==> src/rtl/cube_pkg.sv <==
// Move codes and helpers shared by the move sequencer and the 2x2 cube controller.
package cube_pkg;

  localparam logic [3:0] MV_R        = 4'd0;
  localparam logic [3:0] MV_R_PRIME  = 4'd1;
  localparam logic [3:0] MV_F        = 4'd2;
  localparam logic [3:0] MV_F_PRIME  = 4'd3;
  localparam logic [3:0] MV_U        = 4'd4;
  localparam logic [3:0] MV_U_PRIME  = 4'd5;
  localparam logic [3:0] MV_L        = 4'd6;
  localparam logic [3:0] MV_L_PRIME  = 4'd7;
  localparam logic [3:0] MV_X        = 4'd8;
  localparam logic [3:0] MV_X_PRIME  = 4'd9;
  localparam logic [3:0] MV_Y        = 4'd10;
  localparam logic [3:0] MV_Y_PRIME  = 4'd11;
  localparam logic [3:0] MV_Z        = 4'd12;
  localparam logic [3:0] MV_Z_PRIME  = 4'd13;
  localparam logic [3:0] CMD_NONE    = 4'hF;

  typedef enum logic [1:0] {
    ST_IDLE,
    ST_ISSUE,
    ST_GAP
  } seq_state_t;

  function automatic logic is_move(input logic [3:0] code);
    return code <= MV_Z_PRIME;
  endfunction

  // A move and its prime differ only in the LSB.
  function automatic logic [3:0] inv_move(input logic [3:0] code);
    return code ^ 4'b0001;
  endfunction

endpackage

==> src/rtl/move_fifo.sv <==
// Synchronous FIFO for queued moves; head is presented combinationally on dout.
module move_fifo #(
  parameter int unsigned DEPTH = 8,
  parameter int unsigned WIDTH = 4
) (
  input  logic             clk,
  input  logic             rst,
  input  logic             clr,
  input  logic             push,
  input  logic             pop,
  input  logic [WIDTH-1:0] din,
  output logic [WIDTH-1:0] dout,
  output logic             full,
  output logic             empty
);

  localparam int unsigned AW = $clog2(DEPTH);

  logic [WIDTH-1:0] r_mem [DEPTH];
  logic [AW-1:0]    r_rd;
  logic [AW-1:0]    r_wr;
  logic [AW:0]      r_cnt;
  logic             w_pop;
  logic             w_push;

  assign full   = (r_cnt == (AW+1)'(DEPTH));
  assign empty  = (r_cnt == '0);
  assign dout   = r_mem[r_rd];
  assign w_pop  = pop && !empty;
  // A pop in the same cycle frees the slot, so a full FIFO still accepts the push.
  assign w_push = push && (!full || w_pop);

  always_ff @(posedge clk) begin
    if (rst || clr) begin
      r_rd  <= '0;
      r_wr  <= '0;
      r_cnt <= '0;
    end else begin
      if (w_push) r_wr <= r_wr + 1'b1;
      if (w_pop)  r_rd <= r_rd + 1'b1;
      case ({w_push, w_pop})
        2'b10:   r_cnt <= r_cnt + 1'b1;
        2'b01:   r_cnt <= r_cnt - 1'b1;
        default: r_cnt <= r_cnt;
      endcase
    end
  end

  always_ff @(posedge clk) begin
    if (w_push) r_mem[r_wr] <= din;
  end

endmodule

==> src/rtl/move_sequencer.sv <==
// Queues keypad moves and issues them as single-cycle strobes spaced by a settle gap.
// Optional undo history enabled by defining MOVE_SEQ_UNDO_EN.
module move_sequencer
  import cube_pkg::*;
#(
  parameter int unsigned DEPTH      = 8,
  parameter int unsigned GAP_CYCLES = 10_000_000,
  parameter int unsigned HIST_DEPTH = 16
) (
  input  logic       clk,
  input  logic       rst,
  input  logic       key_valid,
  input  logic [3:0] key_cmd,
  input  logic       enable,
  input  logic       flush,
  input  logic       undo_req,
  output logic [3:0] command,
  output logic       ischanged,
  output logic       busy,
  output logic       fifo_full,
  output logic       drop_err
);

  localparam int unsigned CW = (GAP_CYCLES > 1) ? $clog2(GAP_CYCLES) : 1;
  localparam logic [CW-1:0] GAP_LOAD = CW'(GAP_CYCLES - 1);

`ifdef MOVE_SEQ_UNDO_EN
  localparam int unsigned FW = 5;
`else
  localparam int unsigned FW = 4;
`endif

  seq_state_t    r_state, w_state_nxt;
  logic [CW-1:0] r_cnt, w_cnt_nxt;
  logic [3:0]    r_cmd, w_cmd_nxt;
  logic          r_chg, w_chg_nxt;
  logic          r_busy;
  logic          r_drop;

  logic          w_push, w_pop, w_full, w_empty, w_drop;
  logic [FW-1:0] w_din, w_dout;

  assign w_pop = (r_state == ST_IDLE) && enable && !w_empty && !flush;

`ifdef MOVE_SEQ_UNDO_EN
  localparam int unsigned HW = $clog2(HIST_DEPTH);

  logic [3:0]  r_hist [HIST_DEPTH];
  logic [HW-1:0] r_hptr;
  logic [HW:0] r_hcnt;
  logic [HW-1:0] w_hprev;
  logic [3:0]  w_htop;
  logic        w_hempty, w_undo_ok, w_key_ok, w_rec;

  assign w_hprev   = r_hptr - 1'b1;
  assign w_htop    = r_hist[w_hprev];
  assign w_hempty  = (r_hcnt == '0);
  assign w_undo_ok = undo_req && !flush && !w_hempty && !w_full;
  assign w_key_ok  = key_valid && !undo_req && !flush && is_move(key_cmd) && (!w_full || w_pop);
  assign w_push    = w_undo_ok || w_key_ok;
  // Bit 4 tags undo-generated entries so they are not re-recorded when issued.
  assign w_din     = w_undo_ok ? {1'b1, inv_move(w_htop)} : {1'b0, key_cmd};
  assign w_rec     = w_pop && !w_dout[4];
  assign w_drop    = !flush && ((undo_req && (w_hempty || w_full || key_valid)) ||
                                (key_valid && !undo_req && !w_key_ok));

  always_ff @(posedge clk) begin
    if (rst || flush) begin
      r_hptr <= '0;
      r_hcnt <= '0;
    end else begin
      // Simultaneous issue and undo: the popped top slot is reused for the new record.
      case ({w_rec, w_undo_ok})
        2'b10: begin
          r_hist[r_hptr] <= w_dout[3:0];
          r_hptr         <= r_hptr + 1'b1;
          if (r_hcnt != (HW+1)'(HIST_DEPTH)) r_hcnt <= r_hcnt + 1'b1;
        end
        2'b01: begin
          r_hptr <= w_hprev;
          r_hcnt <= r_hcnt - 1'b1;
        end
        2'b11:   r_hist[w_hprev] <= w_dout[3:0];
        default: r_hcnt <= r_hcnt;
      endcase
    end
  end
`else
  logic w_unused_undo;

  assign w_unused_undo = undo_req | (HIST_DEPTH == 0);
  assign w_push = key_valid && !flush && is_move(key_cmd) && (!w_full || w_pop);
  assign w_din  = key_cmd;
  assign w_drop = key_valid && !flush && !w_push;
`endif

  move_fifo #(
    .DEPTH (DEPTH),
    .WIDTH (FW)
  ) u_fifo (
    .clk   (clk),
    .rst   (rst),
    .clr   (flush),
    .push  (w_push),
    .pop   (w_pop),
    .din   (w_din),
    .dout  (w_dout),
    .full  (w_full),
    .empty (w_empty)
  );

  always_comb begin
    w_state_nxt = r_state;
    w_cnt_nxt   = r_cnt;
    w_cmd_nxt   = r_cmd;
    w_chg_nxt   = 1'b0;
    unique case (r_state)
      ST_IDLE: begin
        if (w_pop) begin
          w_state_nxt = ST_ISSUE;
          w_cmd_nxt   = w_dout[3:0];
          w_chg_nxt   = 1'b1;
        end
      end
      ST_ISSUE: begin
        w_cnt_nxt   = GAP_LOAD;
        w_state_nxt = flush ? ST_IDLE : ST_GAP;
      end
      ST_GAP: begin
        if (flush || r_cnt == '0) w_state_nxt = ST_IDLE;
        else                      w_cnt_nxt   = r_cnt - 1'b1;
      end
      default: w_state_nxt = ST_IDLE;
    endcase
  end

  always_ff @(posedge clk) begin
    if (rst) begin
      r_state <= ST_IDLE;
      r_cnt   <= '0;
      r_cmd   <= CMD_NONE;
      r_chg   <= 1'b0;
      r_busy  <= 1'b0;
      r_drop  <= 1'b0;
    end else begin
      r_state <= w_state_nxt;
      r_cnt   <= w_cnt_nxt;
      r_cmd   <= w_cmd_nxt;
      r_chg   <= w_chg_nxt;
      r_busy  <= (w_state_nxt != ST_IDLE);
      r_drop  <= w_drop;
    end
  end

  assign command   = r_cmd;
  assign ischanged = r_chg;
  assign busy      = r_busy;
  assign fifo_full = w_full;
  assign drop_err  = r_drop;

endmodule

==> config.mk <==
export PLATFORM = asap7
export DESIGN_NAME = move_sequencer
export DESIGN_NICKNAME = d
export VERILOG_FILES = /design/src/rtl/cube_pkg.sv /design/src/rtl/move_fifo.sv /design/src/rtl/move_sequencer.sv
export SDC_FILE = /design/constraint.sdc
export NUM_CORES = 1
export LEC_CHECK = 0
export ABC_AREA = 1
export BUFFER_PORTS_ARGS = -buffer_cell BUFx2_ASAP7_75t_R
export CORE_ASPECT_RATIO = 2
export CORE_UTILIZATION = 50
export CORNER = BC
export CTS_CLUSTER_DIAMETER = 20
export DETAILED_ROUTE_END_ITERATION = 8
export PLACE_DENSITY = 0.71
export SKIP_CTS_REPAIR_TIMING = 1
export SLEW_MARGIN = 20
export SYNTH_ARGS = -nofsm -noshare
export SYNTH_HDL_FRONTEND = slang
export SYNTH_SLANG_ARGS = --single-unit
==> constraint.sdc <==
# times in ps, capacitances in fF
create_clock -name clk -period 250 [get_ports clk]
set_input_delay 37.5 -clock clk [delete_from_list [all_inputs] [get_ports clk]]
set_output_delay 37.5 -clock clk [all_outputs]
set_load 2 [all_outputs]
==> summary.txt, run 1 <==
Critical path
  – CP cell instances: NAND2x2, NOR2x2, NAND2x2, NOR2x2, BUFx3, NAND2x1, NOR2x1, XOR2x2, NAND2x1, AOI21x1
  – Crit path DAT: 259 ps
  – Buf/Inv on CP: 1
  – CP endpoint kind: register
  – Worst EP required: 285 ps
  – CP peak stage delay: 49 ps
  – Crit-path slowest cell: DFFHQNx1
  – Cell family with most CP delay: simple AND/OR/NAND/NOR gates
  – CP Max Fanout: 6
  – Critical setup path kind: register to register
  – CP Launch Type: register

Detailed routing
  – Via count: 3711
  – Detailed-route vias per instance: 5.985
  – Post-Route WL: 920 µm
  – DRC viols: 0
  – Drt pass-1 iters: 3
  – Wire length on M4: 57 µm
  – Number of routed nets with antenna violations: 0
  – Post-DR wirelength/cell: 1.484 µm
  – DR WL M3: 442 µm
  – M2 WL: 401 µm
  – DRT iter0 DRCs: 64

Global routing
  – Global Route Usage Sum: 0.07411
  – Vias in the first global route: 3488
  – GRT Residual Overflow: 0
  – Pin count of the biggest net entering global routing: 19
  – First-pass GRT wire length: 1569 µm

STA
  – Slew headroom: 0.7431
  – Post-Route Setup TNS: 0 ps
  – Final Setup Violations: 0
  – Worst slew pin tran: 82.21 ps
  – Max Fclk: 4482 MHz
  – RSZ-0062 raised after global routing: no
  – Max Slew Vio Count: 0
  – Tcrit/Tclk final: 0.8924
  – Worst Clk Skew: 2.968 ps
  – Hold Fails Final Rpt: 0
  – Fin crit period: 223.1 ps

Clock tree
  – Clk sinks: 75
  – Clock Root Buffer: BUFx4
  – Worst-path clk slew: 19 ps
  – CTS tree: built
  – Worst skew pair latency: 47 ps
  – H-tree depth: 3
  – Maximum clock insertion buffer count: 2
  – TritonCTS buffer count: 9

Finish
  – Final net count: 514
  – Post-Layout Inst Area: 64.65 µm²
  – Ant. Diodes: 0
  – Final Util: 0.5656
  – Share of cells above drive strength 1: 0.2520
  – Final cell count without fillers: 620
  – Area delta synth->final: 11.52%
  – Fillcell total: 619

Synthesis
  – Syn Inst Count: 474
  – Synth Area per Inst: 0.1223 µm²
  – Synth Warn #: 1
  – Flops & latches, synth: 75
  – Distinct cell type count after synthesis: 30
  – Post-synthesis sequential area ratio: 0.3773
  – Syn Std Cell Area: 57.97 µm²
  – Synthesized Nets: 485

Power
  – Pwr Density: 15570 mW/mm²
  – VDD IR-drop max: 3.168 mV
  – Pleak: 0.04263 µW

Placed design
  – Placed inst area: 62.56 µm²
  – Final GP Congestion: 0.5267
  – Port bufs: 16
  – Placed insts: 603
  – DP HPWL: 681.6 µm

Worst hold path
  – Hold Crit Class: primary input to register

Die
  – Die width: 9.613 µm
  – I/O pin total: 18
  – Die area: 165.6 µm²
  – Die H: 17.23 µm
  – Row count: 56
  – Starting Density: 0.5071
  – Core area: 114.3 µm²

Job
  – Max-cap violations: 0

Run status
  – Status: completed
report_power, final:
group | switching, µW | leakage [µW] | total [µW] | internal, µW
logic | 84.8 | 0.0295 | 161 | 76.6
clock network | 173 | 0.00167 | 355 | 182
registers | 13.0 | 0.0114 | 491 | 477
Yosys cell counts (all sizes together):
| library cell | instances | area share |
|---|---|---|
| AOI211 | 2 | 0.0060 |
| OAI21 | 19 | 0.038 |
| XNOR2 | 1 | 0.0028 |
| NAND3 | 3 | 0.0083 |
| FA | 1 | 0.0035 |
| XOR2 | 11 | 0.030 |
| INV | 75 | 0.059 |
| NOR2 | 35 | 0.058 |
| OA211 | 4 | 0.0080 |
| DFFHQN | 75 | 0.38 |
| AND2 | 14 | 0.021 |
| OA21 | 37 | 0.065 |
| AND4 | 5 | 0.0091 |
| AO21 | 36 | 0.054 |
| OR2 | 2 | 0.0035 |
| NAND2 | 94 | 0.15 |
| OR4 | 1 | 0.0018 |
| AOI21 | 28 | 0.056 |
| AND3 | 16 | 0.026 |
| AO221 | 4 | 0.010 |
| BUF | 11 | 0.015 |
cell usage in the layout, fill, tap and decap left out:
| master | netlist | routed |
|---|---|---|
| BUFx4 | 0 | 9 |
| DFFHQNx1 | 75 | 75 |
| AO221x1 | 4 | 4 |
| NOR2x1 | 30 | 30 |
| INVx3 | 0 | 2 |
| INVx8 | 1 | 1 |
| OA211x2 | 4 | 4 |
| BUFx2 | 9 | 18 |
| OAI21x1 | 19 | 19 |
| XOR2x2 | 11 | 11 |
| AND4x1 | 4 | 4 |
| FAx1 | 1 | 1 |
| NOR2x2 | 5 | 5 |
| AOI21x1 | 28 | 28 |
| OR4x1 | 1 | 1 |
| OR2x4 | 1 | 1 |
| NAND2x1 | 90 | 90 |
| XNOR2x2 | 1 | 1 |
| AOI211x1 | 2 | 2 |
| NAND2x2 | 4 | 4 |
| INVx5 | 0 | 2 |
| BUFx24 | 0 | 1 |
| BUFx12 | 0 | 1 |
| BUFx3 | 1 | 12 |
| NAND3x1 | 3 | 3 |
| AO21x1 | 36 | 36 |
| AND2x2 | 14 | 14 |
| AND3x4 | 1 | 1 |
| INVx1 | 72 | 72 |
| INVx2 | 2 | 2 |
| AND4x2 | 1 | 1 |
| AND3x1 | 15 | 15 |
| OA21x2 | 37 | 37 |
| OR2x2 | 1 | 1 |
metrics by stage:
step                total power [µW]  setup slack [ps]  hold WS [ps]
CTS                             1010             27.17        -2.221
floorplan                      647.3             21.27         39.50
finish                          1007             26.90         8.051
global route                    1031             18.03         5.153
detailed placement             669.2             4.216         41.21
global placement               668.4             7.082         40.87
worst register-to-register path: cells and delay by family (launching register included):
family / cells / stage delay, ps
buffers and inverters: 1 / 18
AND/OR/NAND/NOR: 7 / 107
AO/OA/AOI/OAI: 1 / 9
XOR/XNOR: 1 / 28
flip-flops: 1 / 49
final cells by class:
cell class              count  area [µm²]  area share
clock buffers              12       1.662     0.02571
clock inverters             4      0.3499    0.005413
inverters                  75       3.412     0.05277
multi-input cells         313       31.80      0.4919
flip-flops and latches     75       21.87      0.3383
well taps                 112       3.266     0.05052
repair buffers             29       2.289     0.03541
worst paths after layout:
kind	endpoint	slack [ps]	from	cells past startpoint
max	r_cnt[21]$_SDFFE_PP0P_	27	r_cnt[1]$_SDFFE_PP0P_	10
min	u_fifo.r_mem[5][1]$_DFFE_PP_	8	key_cmd[1]	2
max reg2reg	r_cnt[21]$_SDFFE_PP0P_	27	r_cnt[1]$_SDFFE_PP0P_	10
min reg2reg	r_cnt[19]$_SDFFE_PP0P_	41	r_cnt[19]$_SDFFE_PP0P_	1
metal layers:
metal | up-vias | GRT usage | part of all wire
M3 | 108 | 0.1388 | 0.48
M2 | 2020 | 0.1817 | 0.44
M6 | 0 | 0 | 0
M5 | 0 | 0.02519 | 0.021
M7 | - | 0 | 0
M4 | 13 | 0.01984 | 0.062
M1 | 1570 | - | -
sequential cells by signal, indices dropped and copies added, names as in the netlist:
| signal | flops |
|---|---|
| u_fifo.r_mem | 32 |
| r_cnt | 24 |
| command | 4 |
| u_fifo.r_cnt | 4 |
| u_fifo.r_rd | 3 |
| u_fifo.r_wr | 3 |
| r_state | 2 |
| busy | 1 |
| drop_err | 1 |
| ischanged | 1 |
kinds of logic after synthesis:
| logic type | share of synthesized area |
|---|---|
| buffers and inverters | 0.07420 |
| DFF | 0.3773 |
| and+or+nand+nor | 0.2736 |
| xor gates and xnor gates | 0.03320 |
| AOI/OAI and AO/OA | 0.2382 |
| adders and majority gates | 0.003521 |
Power figures use the tool's default switching activity.
==> run 2: changes to the inputs <==
--- a/config.mk
+++ b/config.mk
@@ -12,9 +12,13 @@
 export CORNER = BC
 export CTS_CLUSTER_DIAMETER = 20
 export DETAILED_ROUTE_END_ITERATION = 8
+export GPL_TIMING_DRIVEN = 0
 export PLACE_DENSITY = 0.71
 export SKIP_CTS_REPAIR_TIMING = 1
+export SKIP_LAST_GASP = 1
 export SLEW_MARGIN = 20
 export SYNTH_ARGS = -nofsm -noshare
 export SYNTH_HDL_FRONTEND = slang
+export SYNTH_HIERARCHICAL = 1
+export SYNTH_MINIMUM_KEEP_SIZE = 0
 export SYNTH_SLANG_ARGS = --single-unit
==> run 2 against run 1 <==
Net effect:
- the run now ends with setup timing unresolved
- final cell count up 3.2%
- power increased by 11%
- maximum frequency is 12% lower
- wire length is 16% higher
- die area is 3.4% higher
- critical path depth rose by 3
- highest routed layer unchanged
- sequential share of layout area down 1.2 points
- cell area up 7.9%
==> summary.txt, run 2 <==
Run status
  – Status: finished, violations left (was completed)
  – Violated checks: setup timing

Critical path
  – CP Max Fanout: 5 (was 6)
  – CP peak stage delay: 51 ps (was 49 ps)
  – WP depth: 13 (was 10)
  – Worst EP required: 289 ps (was 285 ps)
  – CP endpoint kind: register (unchanged)
  – Reg2reg path depth: 13 (was 10)
  – Critical setup path kind: register to register (unchanged)
  – Buf/Inv on CP: 3 (was 1)
  – Crit path DAT: 292 ps (was 259 ps)
  – Cell family with most CP delay: simple AND/OR/NAND/NOR gates (unchanged)
  – Crit-path slowest cell: DFFHQNx2 (was DFFHQNx1)
  – CP cell instances: NAND2x2, NOR2x1, INVx1, AND5x2, OA211x2, INVx4, NAND2x2, INVx2, FAx1, OA21x2, AOI21x1, AND2x2, NOR2x1 (was NAND2x2, NOR2x2, NAND2x2, NOR2x2, BUFx3, NAND2x1, NOR2x1, XOR2x2, NAND2x1, AOI21x1)
  – CP Launch Type: register (unchanged)

Finish
  – Most frequent cells in the layout: 75 x DFFHQNx1, 73 x NAND2x1, 59 x AO21x1 (was 90 x NAND2x1, 75 x DFFHQNx1, 72 x INVx1)
  – Fillcell total: 662 (was 619)
  – Most flops, register: u_fifo/r_mem (was u_fifo.r_mem)
  – Ant. Diodes: 0 (unchanged)
  – Commonest non-fill, non-tap cell in the layout: DFFHQNx1 (was NAND2x1)
  – Area delta synth->final: 15.59% (was 11.52%)
  – Final net count: 532 (was 514)
  – Final Util: 0.5868 (was 0.5656)
  – Post-Layout Inst Area: 69.74 µm² (was 64.65 µm²)
  – Top Registers: u_fifo/r_mem (32), r_cnt (24) (was u_fifo.r_mem (32), r_cnt (24))
  – Max reg flops: 32 (unchanged)
  – Share of cells above drive strength 1: 0.3251 (was 0.2520)

Job
  – Max-cap violations: 0 (unchanged)

STA
  – Worst slew pin tran: 73.78 ps (was 82.21 ps)
  – Setup WS post-layout: -3.317 ps (was 26.90 ps)
  – Slew headroom: 0.7694 (was 0.7431)
  – Post-Route Setup TNS: -4.992 ps (was 0 ps)
  – Hold Fails Final Rpt: 0 (unchanged)
  – Hold Slack: 12.31 ps (was 8.051 ps)
  – Fin crit period: 253.3 ps (was 223.1 ps)
  – Max Fclk: 3948 MHz (was 4482 MHz)
  – Final Setup Violations: 6 (was 0)
  – Tcrit/Tclk final: 1.013 (was 0.8924)
  – RSZ-0062 raised after global routing: yes (was no)
  – Worst Clk Skew: 3.119 ps (was 2.968 ps)
  – Max Slew Vio Count: 0 (unchanged)

Worst hold path
  – Hold path depth: 2 (unchanged)
  – Hold Crit Class: primary input to register (unchanged)

Synthesis
  – Synth Area per Inst: 0.1265 µm² (was 0.1223 µm²)
  – Synth Warn #: 33 (was 1)
  – Most numerous cell in the Yosys netlist: NAND2x1 (unchanged)
  – Synthesized Nets: 488 (was 485)
  – Flops & latches, synth: 78 (was 75)
  – Area fraction of the dominant cell type after synthesis: 0.3770 (was 0.3773)
  – Cell accounting for the most synthesized area: DFFHQNx1 (unchanged)
  – Syn Inst Count: 477 (was 474)
  – Post-synthesis sequential area ratio: 0.3770 (was 0.3773)
  – Syn Std Cell Area: 60.33 µm² (was 57.97 µm²)
  – Most used flip-flop cell after synthesis: DFFHQNx1 (unchanged)
  – Async SR Flop Fraction: 0 (unchanged)
  – Distinct cell type count after synthesis: 30 (unchanged)
  – Synth top cells by count: 79 x NAND2x1, 78 x DFFHQNx1, 59 x AO21x1, 47 x INVx1, 43 x OA21x2 (was 90 x NAND2x1, 75 x DFFHQNx1, 72 x INVx1, 37 x OA21x2, 36 x AO21x1)
  – Synth top area cells: DFFHQNx1 38%, NAND2x1 11%, AO21x1 8.6%, OA21x2 7.3%, NOR2x1 5.8% (was DFFHQNx1 38%, NAND2x1 14%, OA21x2 6.5%, AOI21x1 5.6%, AO21x1 5.4%)

Detailed routing
  – Post-DR wirelength/cell: 1.663 µm (was 1.484 µm)
  – Post-Route WL: 1064 µm (was 920 µm)
  – DRT iter0 DRCs: 52 (was 64)
  – Via count: 3832 (was 3711)
  – Drt pass-1 iters: 3 (unchanged)
  – Detailed-route vias per instance: 5.988 (was 5.985)
  – Number of routed nets with antenna violations: 0 (unchanged)
  – DRC viols: 0 (unchanged)

Clock tree
  – CTS tree: built (unchanged)
  – Maximum clock insertion buffer count: 2 (unchanged)
  – Clk sinks: 78 (was 75)
  – Worst-path clk slew: 19 ps (about the same)
  – Worst skew pair latency: 47 ps (about the same)
  – Clock Root Buffer: BUFx4 (unchanged)
  – TritonCTS buffer count: 9 (unchanged)
  – H-tree depth: 3 (unchanged)

Die
  – Starting Density: 0.5077 (was 0.5071)
  – Die H: 17.53 µm (was 17.23 µm)
  – I/O pin total: 18 (unchanged)
  – Die area: 171.3 µm² (was 165.6 µm²)
  – Die width: 9.767 µm (was 9.613 µm)
  – Row count: 57 (was 56)
  – Core area: 118.8 µm² (was 114.3 µm²)

Global routing
  – Pin count of the biggest net entering global routing: 14 (was 19)
  – First-pass GRT wire length: 1759 µm (was 1569 µm)
  – Global Route Usage Sum: 0.08029 (was 0.07411)
  – GRT Residual Overflow: 0 (unchanged)
  – Vias in the first global route: 3866 (was 3488)

Power
  – VDD IR-drop max: 5.788 mV (was 3.168 mV)
  – Pwr Density: 16020 mW/mm² (was 15570 mW/mm²)
  – Pleak: 0.04735 µW (was 0.04263 µW)
  – Total Power: 1118 µW (was 1007 µW)

Placed design
  – DP HPWL: 805.1 µm (was 681.6 µm)
  – Placed inst area: 65.51 µm² (was 62.56 µm²)
  – Final GP Congestion: 0.5804 (was 0.5267)
  – Port bufs: 16 (unchanged)
run 2: cell count changes in the layout (fill, tap and decap cells not counted), sizes merged, moves of 4 or more:
cell    previous run  this run
INV               79        50
BUF               41        61
AOI221             0         4
OAI21             19        24
AO21              36        61
NOR2              35        48
OA21              37        43
NAND2             94        89
AND3              16        12
AOI21             28        18
AND4               5         1
AO221              4         0
run 2: worst paths after layout:
check	start	to	slack [ps]
worst min-delay path	key_cmd[0]	u_fifo/r_mem[0][0]$_DFFE_PP_	12
worst max-delay path	u_fifo/r_cnt[3]$_SDFFE_PP0P_	u_fifo/r_cnt[2]$_SDFFE_PP0P_	-3
worst max register to register	u_fifo/r_cnt[3]$_SDFFE_PP0P_	u_fifo/r_cnt[2]$_SDFFE_PP0P_	-3
worst min register to register	r_cnt[6]$_SDFFE_PP0P_	r_cnt[6]$_SDFFE_PP0P_	40
run 2: cell families after synthesis:
logic type | count (synthesis) | synth area share
fa+ha+maj | 1 | 0.003383
simple gates | 172 | 0.2692
xor+xnor | 9 | 0.02392
compound gates | 155 | 0.2699
buf+inv | 62 | 0.05655
flops | 78 | 0.3770
run 2: layout make-up:
class                   count  area (µm²)  area share
clock buffers              15       2.610     0.03742
flip-flops and latches     78       22.79      0.3268
plain buffers              12       1.123     0.01610
repair buffers             34       2.799     0.04014
well taps                 114       3.324     0.04767
clock inverters             1      0.1021    0.001464
inverters                  49       2.289     0.03282
multi-input cells         337       34.70      0.4976
run 2: per-layer routing:
metal | routed length [µm] | vias to the layer above | global-route usage
M1 | - | 1644 | -
M3 | 648 | 84 | 0.2012
M6 | 0 | 0 | 0
M7 | 0 | - | 0
M4 | 31 | 22 | 0.01449
M5 | 24 | 0 | 0.02608
M2 | 359 | 2082 | 0.1413
run 2: per-stage QoR:
step / std cells / setup WS (ps)
after floorplan: 477 / -17.23
after global placement: 607 / -30.73
after detailed placement: 607 / -30.68
after CTS: 623 / -28.27
after global routing: 640 / -13.32
final: 640 / -3.317
run 2: worst reg2reg max path: stages, from the launching register on:
cell and delay, ps:
DFFHQNx2 51, NAND2x2 16, NOR2x1 8, INVx1 8, AND5x2 28, OA211x2 32, INVx4 10, NAND2x2 10
INVx2 7, FAx1 19, OA21x2 21, AOI21x1 9, AND2x2 18, NOR2x1 7
run 2: where the power goes:
group	internal [µW]	switching [µW]
logic	72.4	82.0
clock network	285	173
registers	492	12.3
